==> config.mk <==
export PLATFORM = asap7
export DESIGN_NAME = eth10g_reset_seq
export DESIGN_NICKNAME = d
export VERILOG_FILES = /design/src/rtl/eth10g_reset_seq.sv
export SDC_FILE = /design/constraint.sdc
export NUM_CORES = 1
export LEC_CHECK = 0
export BUFFER_PORTS_ARGS = -buffer_cell BUFx4_ASAP7_75t_R
export CORE_ASPECT_RATIO = 0.7
export CORE_MARGIN = 1
export CORE_UTILIZATION = 50
export CORNER = TC
export DETAILED_ROUTE_END_ITERATION = 8
export GPL_TIMING_DRIVEN = 0
export HOLD_SLACK_MARGIN = 2.0
export PLACE_DENSITY = 0.68
export SYNTH_ARGS = -nofsm -noshare
export SYNTH_HDL_FRONTEND = slang
export SYNTH_SLANG_ARGS = --single-unit
==> constraint.sdc <==
# times in ps, capacitances in fF
create_clock -name sysclk_100m -period 905 [get_ports sysclk_100m]
set_input_delay 90.5 -clock sysclk_100m [delete_from_list [all_inputs] [get_ports sysclk_100m]]
set_output_delay 90.5 -clock sysclk_100m [all_outputs]
set_load 0.5 [all_outputs]
==> src/rtl/eth10g_reset_seq.sv <==
// eth10g_reset_seq
// Bring-up sequencer for the 10G Ethernet test core (sysclk_100m domain).
// Resets the SFP transceiver, then the PCS. It watches QPLL lock and RX block
// lock, and restarts the sequence on timeout or link loss.
//
// Ports
//   sysclk_100m    : 100 MHz clock, the only clock
//   sys_reset_n    : asynchronous active-low reset
//   qpll_lock      : QPLL lock, asynchronous (2-FF synchronised here)
//   rx_block_lock  : PCS block lock, asynchronous (2-FF synchronised here)
//   rx_frame_valid : one-cycle pulse per good frame, sysclk_100m domain
//   gt_reset       : transceiver reset, active high
//   pcs_reset      : PCS/MAC reset, active high
//   link_up        : high while the link is up
//   retry_count    : number of restarts, saturating at 255
//   sleds          : [0] link LED (steady when up, blinking otherwise),
//                    [1] activity LED
module eth10g_reset_seq #(
  parameter int RST_HOLD_CYC    = 128,
  parameter int TIMEOUT_CYC     = 1_000_000,
  parameter int LOCK_STABLE_CYC = 1024,
  parameter int BLINK_HALF_CYC  = 25_000_000,
  parameter int ACT_CYC         = 5_000_000
) (
  input  logic       sysclk_100m,
  input  logic       sys_reset_n,
  input  logic       qpll_lock,
  input  logic       rx_block_lock,
  input  logic       rx_frame_valid,
  output logic       gt_reset,
  output logic       pcs_reset,
  output logic       link_up,
  output logic [7:0] retry_count,
  output logic [1:0] sleds
);

  function automatic int max_of(input int a, input int b);
    return (a > b) ? a : b;
  endfunction

  // One width serves every counter; sized from the largest limit so no
  // counter can wrap before its compare value is reached.
  localparam int MAX_PARAM = max_of(max_of(max_of(RST_HOLD_CYC, TIMEOUT_CYC),
                                           max_of(LOCK_STABLE_CYC, BLINK_HALF_CYC)),
                                    ACT_CYC);
  localparam int CNT_W = $clog2(MAX_PARAM) + 1;

  localparam logic [CNT_W-1:0] HOLD_LAST   = CNT_W'(RST_HOLD_CYC - 1);
  localparam logic [CNT_W-1:0] TMO_LAST    = CNT_W'(TIMEOUT_CYC - 1);
  localparam logic [CNT_W-1:0] STABLE_LAST = CNT_W'(LOCK_STABLE_CYC - 1);
  localparam logic [CNT_W-1:0] BLINK_LAST  = CNT_W'(BLINK_HALF_CYC - 1);
  localparam logic [CNT_W-1:0] ACT_LOAD    = CNT_W'(ACT_CYC);
  localparam logic [CNT_W-1:0] CNT_ONE     = CNT_W'(1);

  typedef enum logic [2:0] {
    RESET_GT,
    WAIT_PLL,
    RESET_PCS,
    WAIT_BLOCK,
    LINK_UP
  } state_t;

  state_t           state;
  state_t           state_nxt;
  logic             retry_inc;
  logic [CNT_W-1:0] cyc_cnt;
  logic [CNT_W-1:0] stable_cnt;
  logic [CNT_W-1:0] blink_cnt;
  logic [CNT_W-1:0] act_cnt;
  logic             blink;
  logic             blink_nxt;
  logic             qpll_meta;
  logic             qpll_lock_s;
  logic             blk_meta;
  logic             rx_block_lock_s;

  // Two-flop synchronisers for the asynchronous lock indicators
  always_ff @(posedge sysclk_100m or negedge sys_reset_n) begin
    if (!sys_reset_n) begin
      qpll_meta       <= 1'b0;
      qpll_lock_s     <= 1'b0;
      blk_meta        <= 1'b0;
      rx_block_lock_s <= 1'b0;
    end else begin
      qpll_meta       <= qpll_lock;
      qpll_lock_s     <= qpll_meta;
      blk_meta        <= rx_block_lock;
      rx_block_lock_s <= blk_meta;
    end
  end

  // Next-state decode. Loss of QPLL lock outranks everything. In the WAIT
  // states, success outranks a timeout that lands in the same cycle.
  always_comb begin
    state_nxt = state;
    retry_inc = 1'b0;
    case (state)
      RESET_GT: begin
        if (cyc_cnt == HOLD_LAST) state_nxt = WAIT_PLL;
      end
      WAIT_PLL: begin
        if (qpll_lock_s) begin
          state_nxt = RESET_PCS;
        end else if (cyc_cnt == TMO_LAST) begin
          state_nxt = RESET_GT;
          retry_inc = 1'b1;
        end
      end
      RESET_PCS: begin
        if (!qpll_lock_s) begin
          state_nxt = RESET_GT;
          retry_inc = 1'b1;
        end else if (cyc_cnt == HOLD_LAST) begin
          state_nxt = WAIT_BLOCK;
        end
      end
      WAIT_BLOCK: begin
        if (!qpll_lock_s) begin
          state_nxt = RESET_GT;
          retry_inc = 1'b1;
        end else if (rx_block_lock_s && (stable_cnt == STABLE_LAST)) begin
          // This edge is the one that would bring the stable count to its limit
          state_nxt = LINK_UP;
        end else if (cyc_cnt == TMO_LAST) begin
          state_nxt = RESET_GT;
          retry_inc = 1'b1;
        end
      end
      LINK_UP: begin
        if (!qpll_lock_s) begin
          state_nxt = RESET_GT;
          retry_inc = 1'b1;
        end else if (!rx_block_lock_s) begin
          state_nxt = RESET_PCS;
          retry_inc = 1'b1;
        end
      end
      default: state_nxt = RESET_GT;
    endcase
  end

  always_comb begin
    blink_nxt = blink ^ (blink_cnt == BLINK_LAST);
  end

  // Sequencer state, counters and registered Moore outputs. The outputs are
  // loaded from the next state, so they change on the same edge as the state.
  always_ff @(posedge sysclk_100m or negedge sys_reset_n) begin
    if (!sys_reset_n) begin
      state       <= RESET_GT;
      cyc_cnt     <= '0;
      stable_cnt  <= '0;
      retry_count <= 8'd0;
      gt_reset    <= 1'b1;
      pcs_reset   <= 1'b1;
      link_up     <= 1'b0;
    end else begin
      state <= state_nxt;
      // The counter is not used in LINK_UP. It is frozen there so it cannot wrap.
      if (state_nxt != state) begin
        cyc_cnt <= '0;
      end else if (state != LINK_UP) begin
        cyc_cnt <= cyc_cnt + CNT_ONE;
      end
      if ((state == WAIT_BLOCK) && (state_nxt == WAIT_BLOCK) && rx_block_lock_s) begin
        stable_cnt <= stable_cnt + CNT_ONE;
      end else begin
        stable_cnt <= '0;
      end
      if (retry_inc && (retry_count != 8'hFF)) begin
        retry_count <= retry_count + 8'd1;
      end
      gt_reset  <= (state_nxt == RESET_GT);
      pcs_reset <= (state_nxt == RESET_GT) || (state_nxt == WAIT_PLL) ||
                   (state_nxt == RESET_PCS);
      link_up   <= (state_nxt == LINK_UP);
    end
  end

  // LEDs: the free-running blink and the retriggerable activity stretcher
  always_ff @(posedge sysclk_100m or negedge sys_reset_n) begin
    if (!sys_reset_n) begin
      blink_cnt <= '0;
      blink     <= 1'b0;
      act_cnt   <= '0;
      sleds     <= 2'b00;
    end else begin
      blink_cnt <= (blink_cnt == BLINK_LAST) ? '0 : blink_cnt + CNT_ONE;
      blink     <= blink_nxt;
      if (rx_frame_valid) begin
        act_cnt <= ACT_LOAD;
      end else if (act_cnt != '0) begin
        act_cnt <= act_cnt - CNT_ONE;
      end
      sleds[0] <= (state_nxt == LINK_UP) | blink_nxt;
      // Lit next cycle if a reload happens now or the count stays non-zero
      sleds[1] <= rx_frame_valid | (act_cnt > CNT_ONE);
    end
  end

endmodule
# Yosys cells after proc, flatten, opt, wreduce, memory -nomap -nowiden
# Cells that the tools add are included.
[classes] eq_ne=15 add_sub_neg=5 reduce_logical=11 n_lt_le_gt_ge=1 bitwise=3 muxes=24
[op_table] op="26-bit 2-to-1 mux" count=6
[op_table] op="26-bit by 1-bit adder with 26-bit output (second input constant)" count=3
[op_table] op="3-bit 2-to-1 mux" count=9
[op_table] op="26-bit by 10-bit equality test with 1-bit output (second input constant)" count=1
[op_table] op="26-bit by 20-bit equality test with 1-bit output (second input constant)" count=1
[op_table] op="26-bit by 25-bit equality test with 1-bit output (second input constant)" count=1
[op_table] op="26-bit by 7-bit equality test with 1-bit output (second input constant)" count=1
[op_table] op="26-bit by 1-bit > comparator with 1-bit output (second input constant)" count=1
[op_table] op="26-bit nonzero test" count=1
[op_table] op="26-bit by 1-bit subtractor with 26-bit output (second input constant)" count=1
[op_table] op="3-bit one-hot mux with 5 select lines" count=1
[op_table] op="3-bit by 2-bit equality test with 1-bit output (second input constant)" count=4
[op_table] op="8-bit by 1-bit adder with 8-bit output (second input constant)" count=1
[op_table] op="8-bit != test (second input constant)" count=1
[op_table] op="1-bit 2-to-1 mux" count=7
[op_table] op="3-bit by 1-bit equality test with 1-bit output (second input constant)" count=2
[op_table] op="3-bit equality test (second input constant)" count=2
[op_table] op="3-bit zero test" count=2
[op_table] op="1-bit logical AND" count=4
[op_table] op="1-bit one-hot mux with 4 select lines" count=1
[op_table] op="2-bit nonzero test" count=2
[op_table] op="3-bit != test" count=1
[op_table] op="3-bit != test (second input constant)" count=1
[op_table] op="1-bit logical OR" count=2
[op_table] op="other kinds (2)" count=3
[totals] reg_bits=125 inputBits=5 word_cells=74

# Longest topological paths before layout
# Gate-level depths: netlist (run 1).
[depth] word_depth=9 ltp_mapped=10

# Worst setup path after synthesis (run 1)
# OpenSTA, ideal clock, no wires.
[synth_path] path_kind="reg2reg" startpoint="register stable_cnt[0]" endpoint="register cyc_cnt[14]" required_ps=897.0 path_buffers=3 path_stages_with_launch=11 arrival_ps=435.5 setup_slack_ps=461.5 path_cell_list="DFFASRHQNx1 OR4x1 OR4x1 OR5x1 OR5x1 OA211x2 BUFx6f OR2x2 BUFx6f BUFx6f AND2x2"
[synth_between] elab_chain_cells=7 word_cells_on_any_way=8 classes_between="2 x eq/ne; 4 x mux; 2 x reduce/logical"
[synth_lines] element="start: declaration" line="67" rtl="logic [CNT_W-1:0] stable_cnt;"
[synth_lines] element="start signal: assignment" line="166" rtl="stable_cnt <= stable_cnt + CNT_ONE;"
[synth_lines] element="26-bit by 10-bit equality test with 1-bit output *" line="121" rtl="end else if (rx_block_lock_s && (stable_cnt == STABLE_LAST)) begin"
[synth_lines] element="1-bit logical AND *" line="121"
[synth_lines] element="3-bit 2-to-1 mux *" line="121"
[synth_lines] element="3-bit 2-to-1 mux *" line="118" rtl="if (!qpll_lock_s) begin"
[synth_lines] element="3-bit one-hot mux with 5 select lines *" line="97" rtl="case (state)"
[synth_lines] element="3-bit != test *" line="160" rtl="if (state_nxt != state) begin"
[synth_lines] element="26-bit 2-to-1 mux / 2-bit nonzero test (equally long branches)"
[synth_lines] element="end signal: assignment" line="163" rtl="cyc_cnt <= cyc_cnt + CNT_ONE;"
[synth_lines] element="end: declaration" line="66" rtl="logic [CNT_W-1:0] cyc_cnt;"
# Every way passes the cells marked *; elsewhere a longest branch is shown, timed or not.
# A chain may end at the register's enable or synchronous reset.

# Final worst setup path (run 1)
[layout_path] startpoint="register stable_cnt[0]" endpoint="register cyc_cnt[23]"
# The elaborated chain is that of the path after synthesis.

==> impl_metrics.csv, run 1 <==
group,metric,value,unit
detailed_routing,ant_nets,0,
detailed_routing,wl_per_cell,1.78,um
critical_path,slowest_delay,77,ps
clock_tree,cts_tree,"built",
layout,fin_area,106,um^2
pwr,switchingPower,80.9,uW
timing,rsz0062_at_grt,"false",
status,status,"complete, no violations",
timing,period_minus_slack,480,ps
yosys,syn_area_per_cell,0.159,um^2
clock_tree,cts_hold_buf,0,
layout,layoutNonFillerInstCount,822,
timing,setup_tns,0,ps
job,maxCapViolations,0,
layout,antenna_cells,0,
pwr,power,297,uW
timing,slew_violations,0,
critical_path,critPathMaxFanout,10,
layout,area_delta_synth_final,17.4,%
timing,tightest_slew,101,ps
critical_path,cp-start-kind,"register",
pwr,p_comb_share,6.3,%
timing,finalHoldViolCount,0,
clock_tree,clkLatencyLatePin,85,ps
layout,fin_nets,732,
placed_design,gp_congestion,0.555,
die,initial_utilization,50.9,%
clock_tree,numCtsBuffers,17,
critical_path,setup.worst_path.end_class,"register",
clock_tree,postCtsSetupBuffers,0,
critical_path,cp_cell_sequence,"OR4x1 > OR4x1 > OR5x1 > OR5x1 > OA211x2 > BUFx6f > OR2x2 > BUFx6f > BUFx6f > AND2x2",
timing,setup_viol,0,
yosys,ys_types,27,
pwr,p_clk_share,59.2,%
clock_tree,cts-root-buf,"BUFx4",
detailed_routing,drt-initial-drc-count,140,
yosys,netlist_instances,566,
placed_design,placed_cell_area,99.5,um^2
pwr,seqPwrFrac,34.5,%
timing,clock.fmax,2080,MHz
pwr,power_density,2810,nW/um^2
timing,min_period_over_period,53.0,%
layout,regArea,47.0,um^2
placed_design,place_hpwl,1.01,mm
detailed_routing,first_pass_iters,4,
layout,layout-drive-gt1-share,26.1,%
pwr,peakVddDrop,0.00165,V
global_routing,grt_max_degree,125,
die,die_h,13.2,um
clock_tree,clkSinkCount,124,
timing,whs,14.6,ps
die,fp.dieArea,239,um^2
die,std_cell_rows,41,
yosys,yosysSeqAreaShare,52.2,%
clock_tree,cts_resized,0,
global_routing,overflow,0,
hold_path,hp-class,"in2reg",
clock_tree,clk_pin_slew,14,ps
critical_path,cp_slowest_cell,"DFFASRHQNx1",
pwr,internal-power,216,uW
layout,fillers,868,
detailed_routing,viasPerCell,6.96,
critical_path,worstPathArrival,556,ps
clock_tree,clockBufferDepth,2,
die,die_width,18.0,um
global_routing,grt_pass1_vias,5385,
critical_path,critPathKind,"reg2reg",
hold_path,holdPathEnd,"blk_meta",
die,coreArea,177,um^2
critical_path,reg2reg_to,"cyc_cnt[23]",
yosys,synth.cell_area,90.0,um^2
yosys,synth_seq_cells,124,
placed_design,dp_cells,788,
global_routing,grt_pass1_wl,2.48,mm
hold_path,min_from,"rx_block_lock",
placed_design,io_buffers,17,
timing,fin_skew,7.39,ps
critical_path,regToRegSetupSlack,425,ps
detailed_routing,drc,0,
critical_path,r2r_start,"stable_cnt[0]",
detailed_routing,wirelength,1.46,mm
critical_path,cpMostUsedCell,"BUFx6f",
timing,slew_headroom,68.5,%
critical_path,reg2reg_depth,10,
detailed_routing,num_vias,5723,
clock_tree,h-tree-depth,4,
hold_path,holdPathStages,1,
yosys,ys.warnings.count,1,
pwr,switching_share,27.2,%
die,io_pins,18,
pwr,leakagePower,83.0,nW
global_routing,grt_usage,7.79,%
layout,multi_input_area,39.9,um^2
critical_path,cp_data_required_time,981,ps
==> synth_stat cells, drive strengths merged <==
master     count  area [um^2]
AND2          32         2.80
AND3          72         6.36
AND4          23         2.35
AND5           7        0.816
AO21          19         1.66
AO31           1        0.233
AOI21          9         1.05
AOI211         1        0.175
BUF           14         1.24
DFFASRHQN    124         47.0
INV           42         1.84
NAND2         41         3.59
NAND3          3        0.481
NOR2          10        0.875
NOR3           1        0.160
OA21          10         1.02
OA211          4        0.467
OAI21         15         1.75
OR2           27         2.36
OR3           35         3.06
OR4           17         1.74
OR5            8        0.933
TIEHI          1       0.0437
XNOR2         21         3.37
XOR2          29         4.65
==> critical path: cells and delay by family, from the launching register on <==
| family | cells | cell delay, ps |
|---|---|---|
| flops | 1 | 77 |
| simple gates | 6 | 279 |
| buf+inv | 3 | 65 |
| compound gates | 1 | 44 |
==> kinds of logic (layout without fill, tap and decap cells) <==
logic type | count (synthesis) | after routing | synth area share (%)
simple gates | 276 | 276 | 28.3
flops | 124 | 124 | 52.2
compound gates | 59 | 59 | 7.06
buf+inv | 56 | 107 | 3.42
xor+xnor | 50 | 50 | 8.91
other cells | 1 | 124 | 0.0486
==> metrics by stage <==
stage                     util [%]  worst slack [ps]
after detailed placement      56.2               434
after global routing          59.7               418
final                         59.7               425
after floorplan                  -               462
after CTS                     59.2               430
after global placement        56.2               439
==> registers in the layout (all words and copies together), names as in the netlist <==
name / cells
act_cnt: 26
blink: 1
blink_cnt: 26
blk_meta: 1
cyc_cnt: 26
gt_reset: 1
link_up: 1
pcs_reset: 1
qpll_lock_s: 1
qpll_meta: 1
retry_count: 8
rx_block_lock_s: 1
sleds: 2
stable_cnt: 26
state: 2
==> routing by layer <==
layer / vias up / GRT usage [%] / wire, um
M2: 3278 / 19.2 / 615
M6: 0 / 0 / 0
M7: - / 0 / 0
M3: 264 / 15.1 / 726
M1: 2151 / - / -
M5: 0 / 1.97 / 25
M4: 30 / 2.36 / 97
==> worst max path at each step <==
stage / startpoint / slack, ps / cells after the start / to
floorplan: stable_cnt[0] / 462 / 10 / cyc_cnt[14]
global placement: stable_cnt[0] / 439 / 10 / cyc_cnt[23]
detailed placement: stable_cnt[0] / 434 / 10 / cyc_cnt[25]
CTS: stable_cnt[0] / 430 / 10 / cyc_cnt[23]
global route: stable_cnt[0] / 418 / 10 / cyc_cnt[23]
finish: stable_cnt[0] / 425 / 10 / cyc_cnt[23]
==> power groups by stage <==
stage	clock, mW	combinational [mW]	sequential (mW)
floorplan	0	0.0128	0.105
global placement	0	0.0171	0.105
detailed placement	0	0.0173	0.105
CTS	0.179	0.0173	0.103
global route	0.184	0.0200	0.103
finish	0.176	0.0187	0.103
==> layout by cell type (no fill, tap or decap) <==
master       Yosys  final
NAND3x1          3      3
AND2x2          32     32
OR2x2           27     27
OA211x2          4      4
AND5x1           7      7
AOI21x1          9      9
DFFASRHQNx1    124    124
BUFx24           0      2
INVx5            0      1
BUFx8            0      2
AO31x2           1      1
OR4x1           17     17
OA21x2          10     10
NOR2x1          10     10
BUFx6f           3      3
XNOR2x2         21     21
BUFx4            0     18
AOI211x1         1      1
OR3x1           35     35
OAI21x1         15     15
INVx3            0      4
TIEHIx1          1    124
AND3x1          68     68
BUFx10           0     20
BUFx2           11     13
NAND2x1         41     41
OR5x1            8      8
INVx4            0      1
INVx6            0      1
AND4x1          23     23
INVx1           42     42
AO21x1          19     19
NOR3x1           1      1
XOR2x2          29     29
AND3x2           4      4
==> area by class of cell <==
class                      instances  share of cell area [%]
buffer                            14                    1.17
sequential                       124                    44.5
multi-input combinational        385                    37.7
clock inverter                     7                   0.566
clock buffer                      25                    4.43
timing repair buffer              19                    2.47
inverter                          42                    1.74
tap                               82                    2.26
tie                              124                    5.13
Power figures use the tool's default switching activity.
==> run 2: changes to the inputs <==
--- a/config.mk
+++ b/config.mk
@@ -13,7 +13,7 @@
 export DETAILED_ROUTE_END_ITERATION = 8
 export GPL_TIMING_DRIVEN = 0
 export HOLD_SLACK_MARGIN = 2.0
-export PLACE_DENSITY = 0.68
+export PLACE_DENSITY = 0.71
 export SYNTH_ARGS = -nofsm -noshare
 export SYNTH_HDL_FRONTEND = slang
 export SYNTH_SLANG_ARGS = --single-unit
==> constraint.sdc (replaced) <==
# times in ps, capacitances in fF
create_clock -name sysclk_100m -period 430 [get_ports sysclk_100m]
set_input_delay 43 -clock sysclk_100m [delete_from_list [all_inputs] [get_ports sysclk_100m]]
set_output_delay 43 -clock sysclk_100m [all_outputs]
set_load 0.5 [all_outputs]
==> impl_metrics.csv, run 2 (synthesized netlist as in run 1, its figures left out) <==
group,metric,value,unit
timing,period_minus_slack,417,ps
pwr,peakVddDrop,0.00420,V
pwr,leakagePower,86.5,nW
detailed_routing,wirelength,1.45,mm
die,initial_utilization,50.9,%
die,coreArea,177,um^2
clock_tree,clk_pin_slew,14,ps
timing,slew_headroom,47.1,%
detailed_routing,drt-initial-drc-count,127,
placed_design,io_buffers,17,
global_routing,overflow,0,
timing,slew_violations,0,
timing,finalHoldViolCount,0,
die,die_h,13.2,um
hold_path,hp-class,"in2async",
global_routing,grt_usage,7.69,%
critical_path,cp-start-kind,"register",
clock_tree,numCtsBuffers,17,
detailed_routing,wl_per_cell,1.71,um
global_routing,grt_pass1_wl,2.42,mm
placed_design,dp_cells,788,
detailed_routing,num_vias,5824,
global_routing,grt_max_degree,125,
clock_tree,clockBufferDepth,2,
clock_tree,cts-root-buf,"BUFx4",
critical_path,setup.worst_path.end_class,"register",
die,std_cell_rows,41,
critical_path,critPathKind,"reg2reg",
die,die_width,18.0,um
global_routing,grt_pass1_vias,5348,
layout,final_cell_mix,"DFFASRHQNx1 (124), TIEHIx1 (124), AND3x1 (68), INVx1 (42), NAND2x1 (41)",
layout,layoutNonFillerInstCount,847,
layout,fin_nets,759,
critical_path,cp_data_required_time,495,ps
die,fp.dieArea,239,um^2
pwr,power,617,uW
critical_path,worstPathArrival,481,ps
detailed_routing,dr_wl_m3,717,um
clock_tree,cts_tree,"built",
layout,area_delta_synth_final,19.4,%
detailed_routing,first_pass_iters,4,
timing,setup_viol,0,
detailed_routing,wl_m2,592,um
layout,multi_input_area,39.9,um^2
detailed_routing,m4_length,112,um
clock_tree,clkSinkCount,124,
detailed_routing,viasPerCell,6.88,
status,status,"complete, no violations",
timing,tightest_slew,169,ps
clock_tree,h-tree-depth,4,
layout,antenna_cells,0,
detailed_routing,ant_nets,0,
layout,post-route-util,60.8,%
job,maxCapViolations,0,
detailed_routing,drc,0,
timing,rsz0062_at_grt,"false",
pwr,power_density,5740,nW/um^2
placed_design,gp_congestion,0.545,
critical_path,critPathMaxFanout,5,
placed_design,place_hpwl,980,um
timing,whs,10.9,ps
layout,regArea,47.0,um^2
timing,fin_skew,5.77,ps
clock_tree,clkLatencyLatePin,84,ps
placed_design,preCtsSetupSlack,-23.2,ps
timing,clock.fmax,2400,MHz
layout,layout-drive-gt1-share,28.6,%
timing,min_period_over_period,96.9,%
die,io_pins,18,
layout,fillers,916,
timing,setup_slack,13.5,ps
-- run 2: cell count changes in the layout (fill, tap and decap cells not counted), sizes merged --
cell,delta
INV,-3
BUF,+28
-- run 2: stage by stage --
stage | cell area [um^2] | TNS (ps)
floorplan | 95.4 | 0
global placement | 99.5 | -199
detailed placement | 99.5 | -265
CTS | 106 | 0
global route | 107 | 0
finish | 107 | 0
-- run 2: final cells by class --
class / instances / share of cell area, %
clock inverters: 4 / 0.285
tie cells: 124 / 5.05
repair buffers: 47 / 4.45
inverters: 42 / 1.71
flip-flops and latches: 124 / 43.7
well taps: 82 / 2.22
plain buffers: 13 / 1.02
clock buffers: 26 / 4.42
multi-input cells: 385 / 37.1
-- run 2: timing repair --
action	4_1_cts	5_1_grt
gates resized for setup	1	0
hold buffers	8	3
pin swaps	2	8
hold endpoints to repair	7	38
setup endpoints to repair	21	14
setup buffers	8	9
-- run 2: path summary, 6_finish.rpt --
path,start,to,slack (ps),depth (start not counted)
min in group sysclk_100m,rx_frame_valid,act_cnt[8],13,3
setup reg to reg,stable_cnt[3],stable_cnt[25],13,7
hold reg to reg,blk_meta,rx_block_lock_s,48,1
max in group asynchronous,sys_reset_n,blk_meta,324,5
hold / removal,sys_reset_n,stable_cnt[19],11,4
setup / recovery,stable_cnt[3],stable_cnt[25],13,7
-- run 2: metal layers --
layer  track usage, %  share of wire, %
M6                  0                 0
M3               14.5                49
M7                  0                 0
M5               2.29               2.1
M2               19.0                41
M4               2.48               7.7
-- run 2: power by group --
group / total [mW] / leakage (nW) / switching [mW] / internal [mW]
Sequential: 0.216 / 18.8 / 0.00427 / 0.212
Clock: 0.360 / 7.27 / 0.134 / 0.226
Combinational: 0.0404 / 60.4 / 0.0240 / 0.0163
Total: 0.617 / 86.5 / 0.162 / 0.455
-- run 2: worst max-delay path, stage by stage, from the launching register on --
cell and delay (ps):
DFFASRHQNx1 63, OR4x2 54, OR5x1 63, OR4x1 58, OR5x1 64, OR3x1 40
XOR2x2 36, AND2x2 19
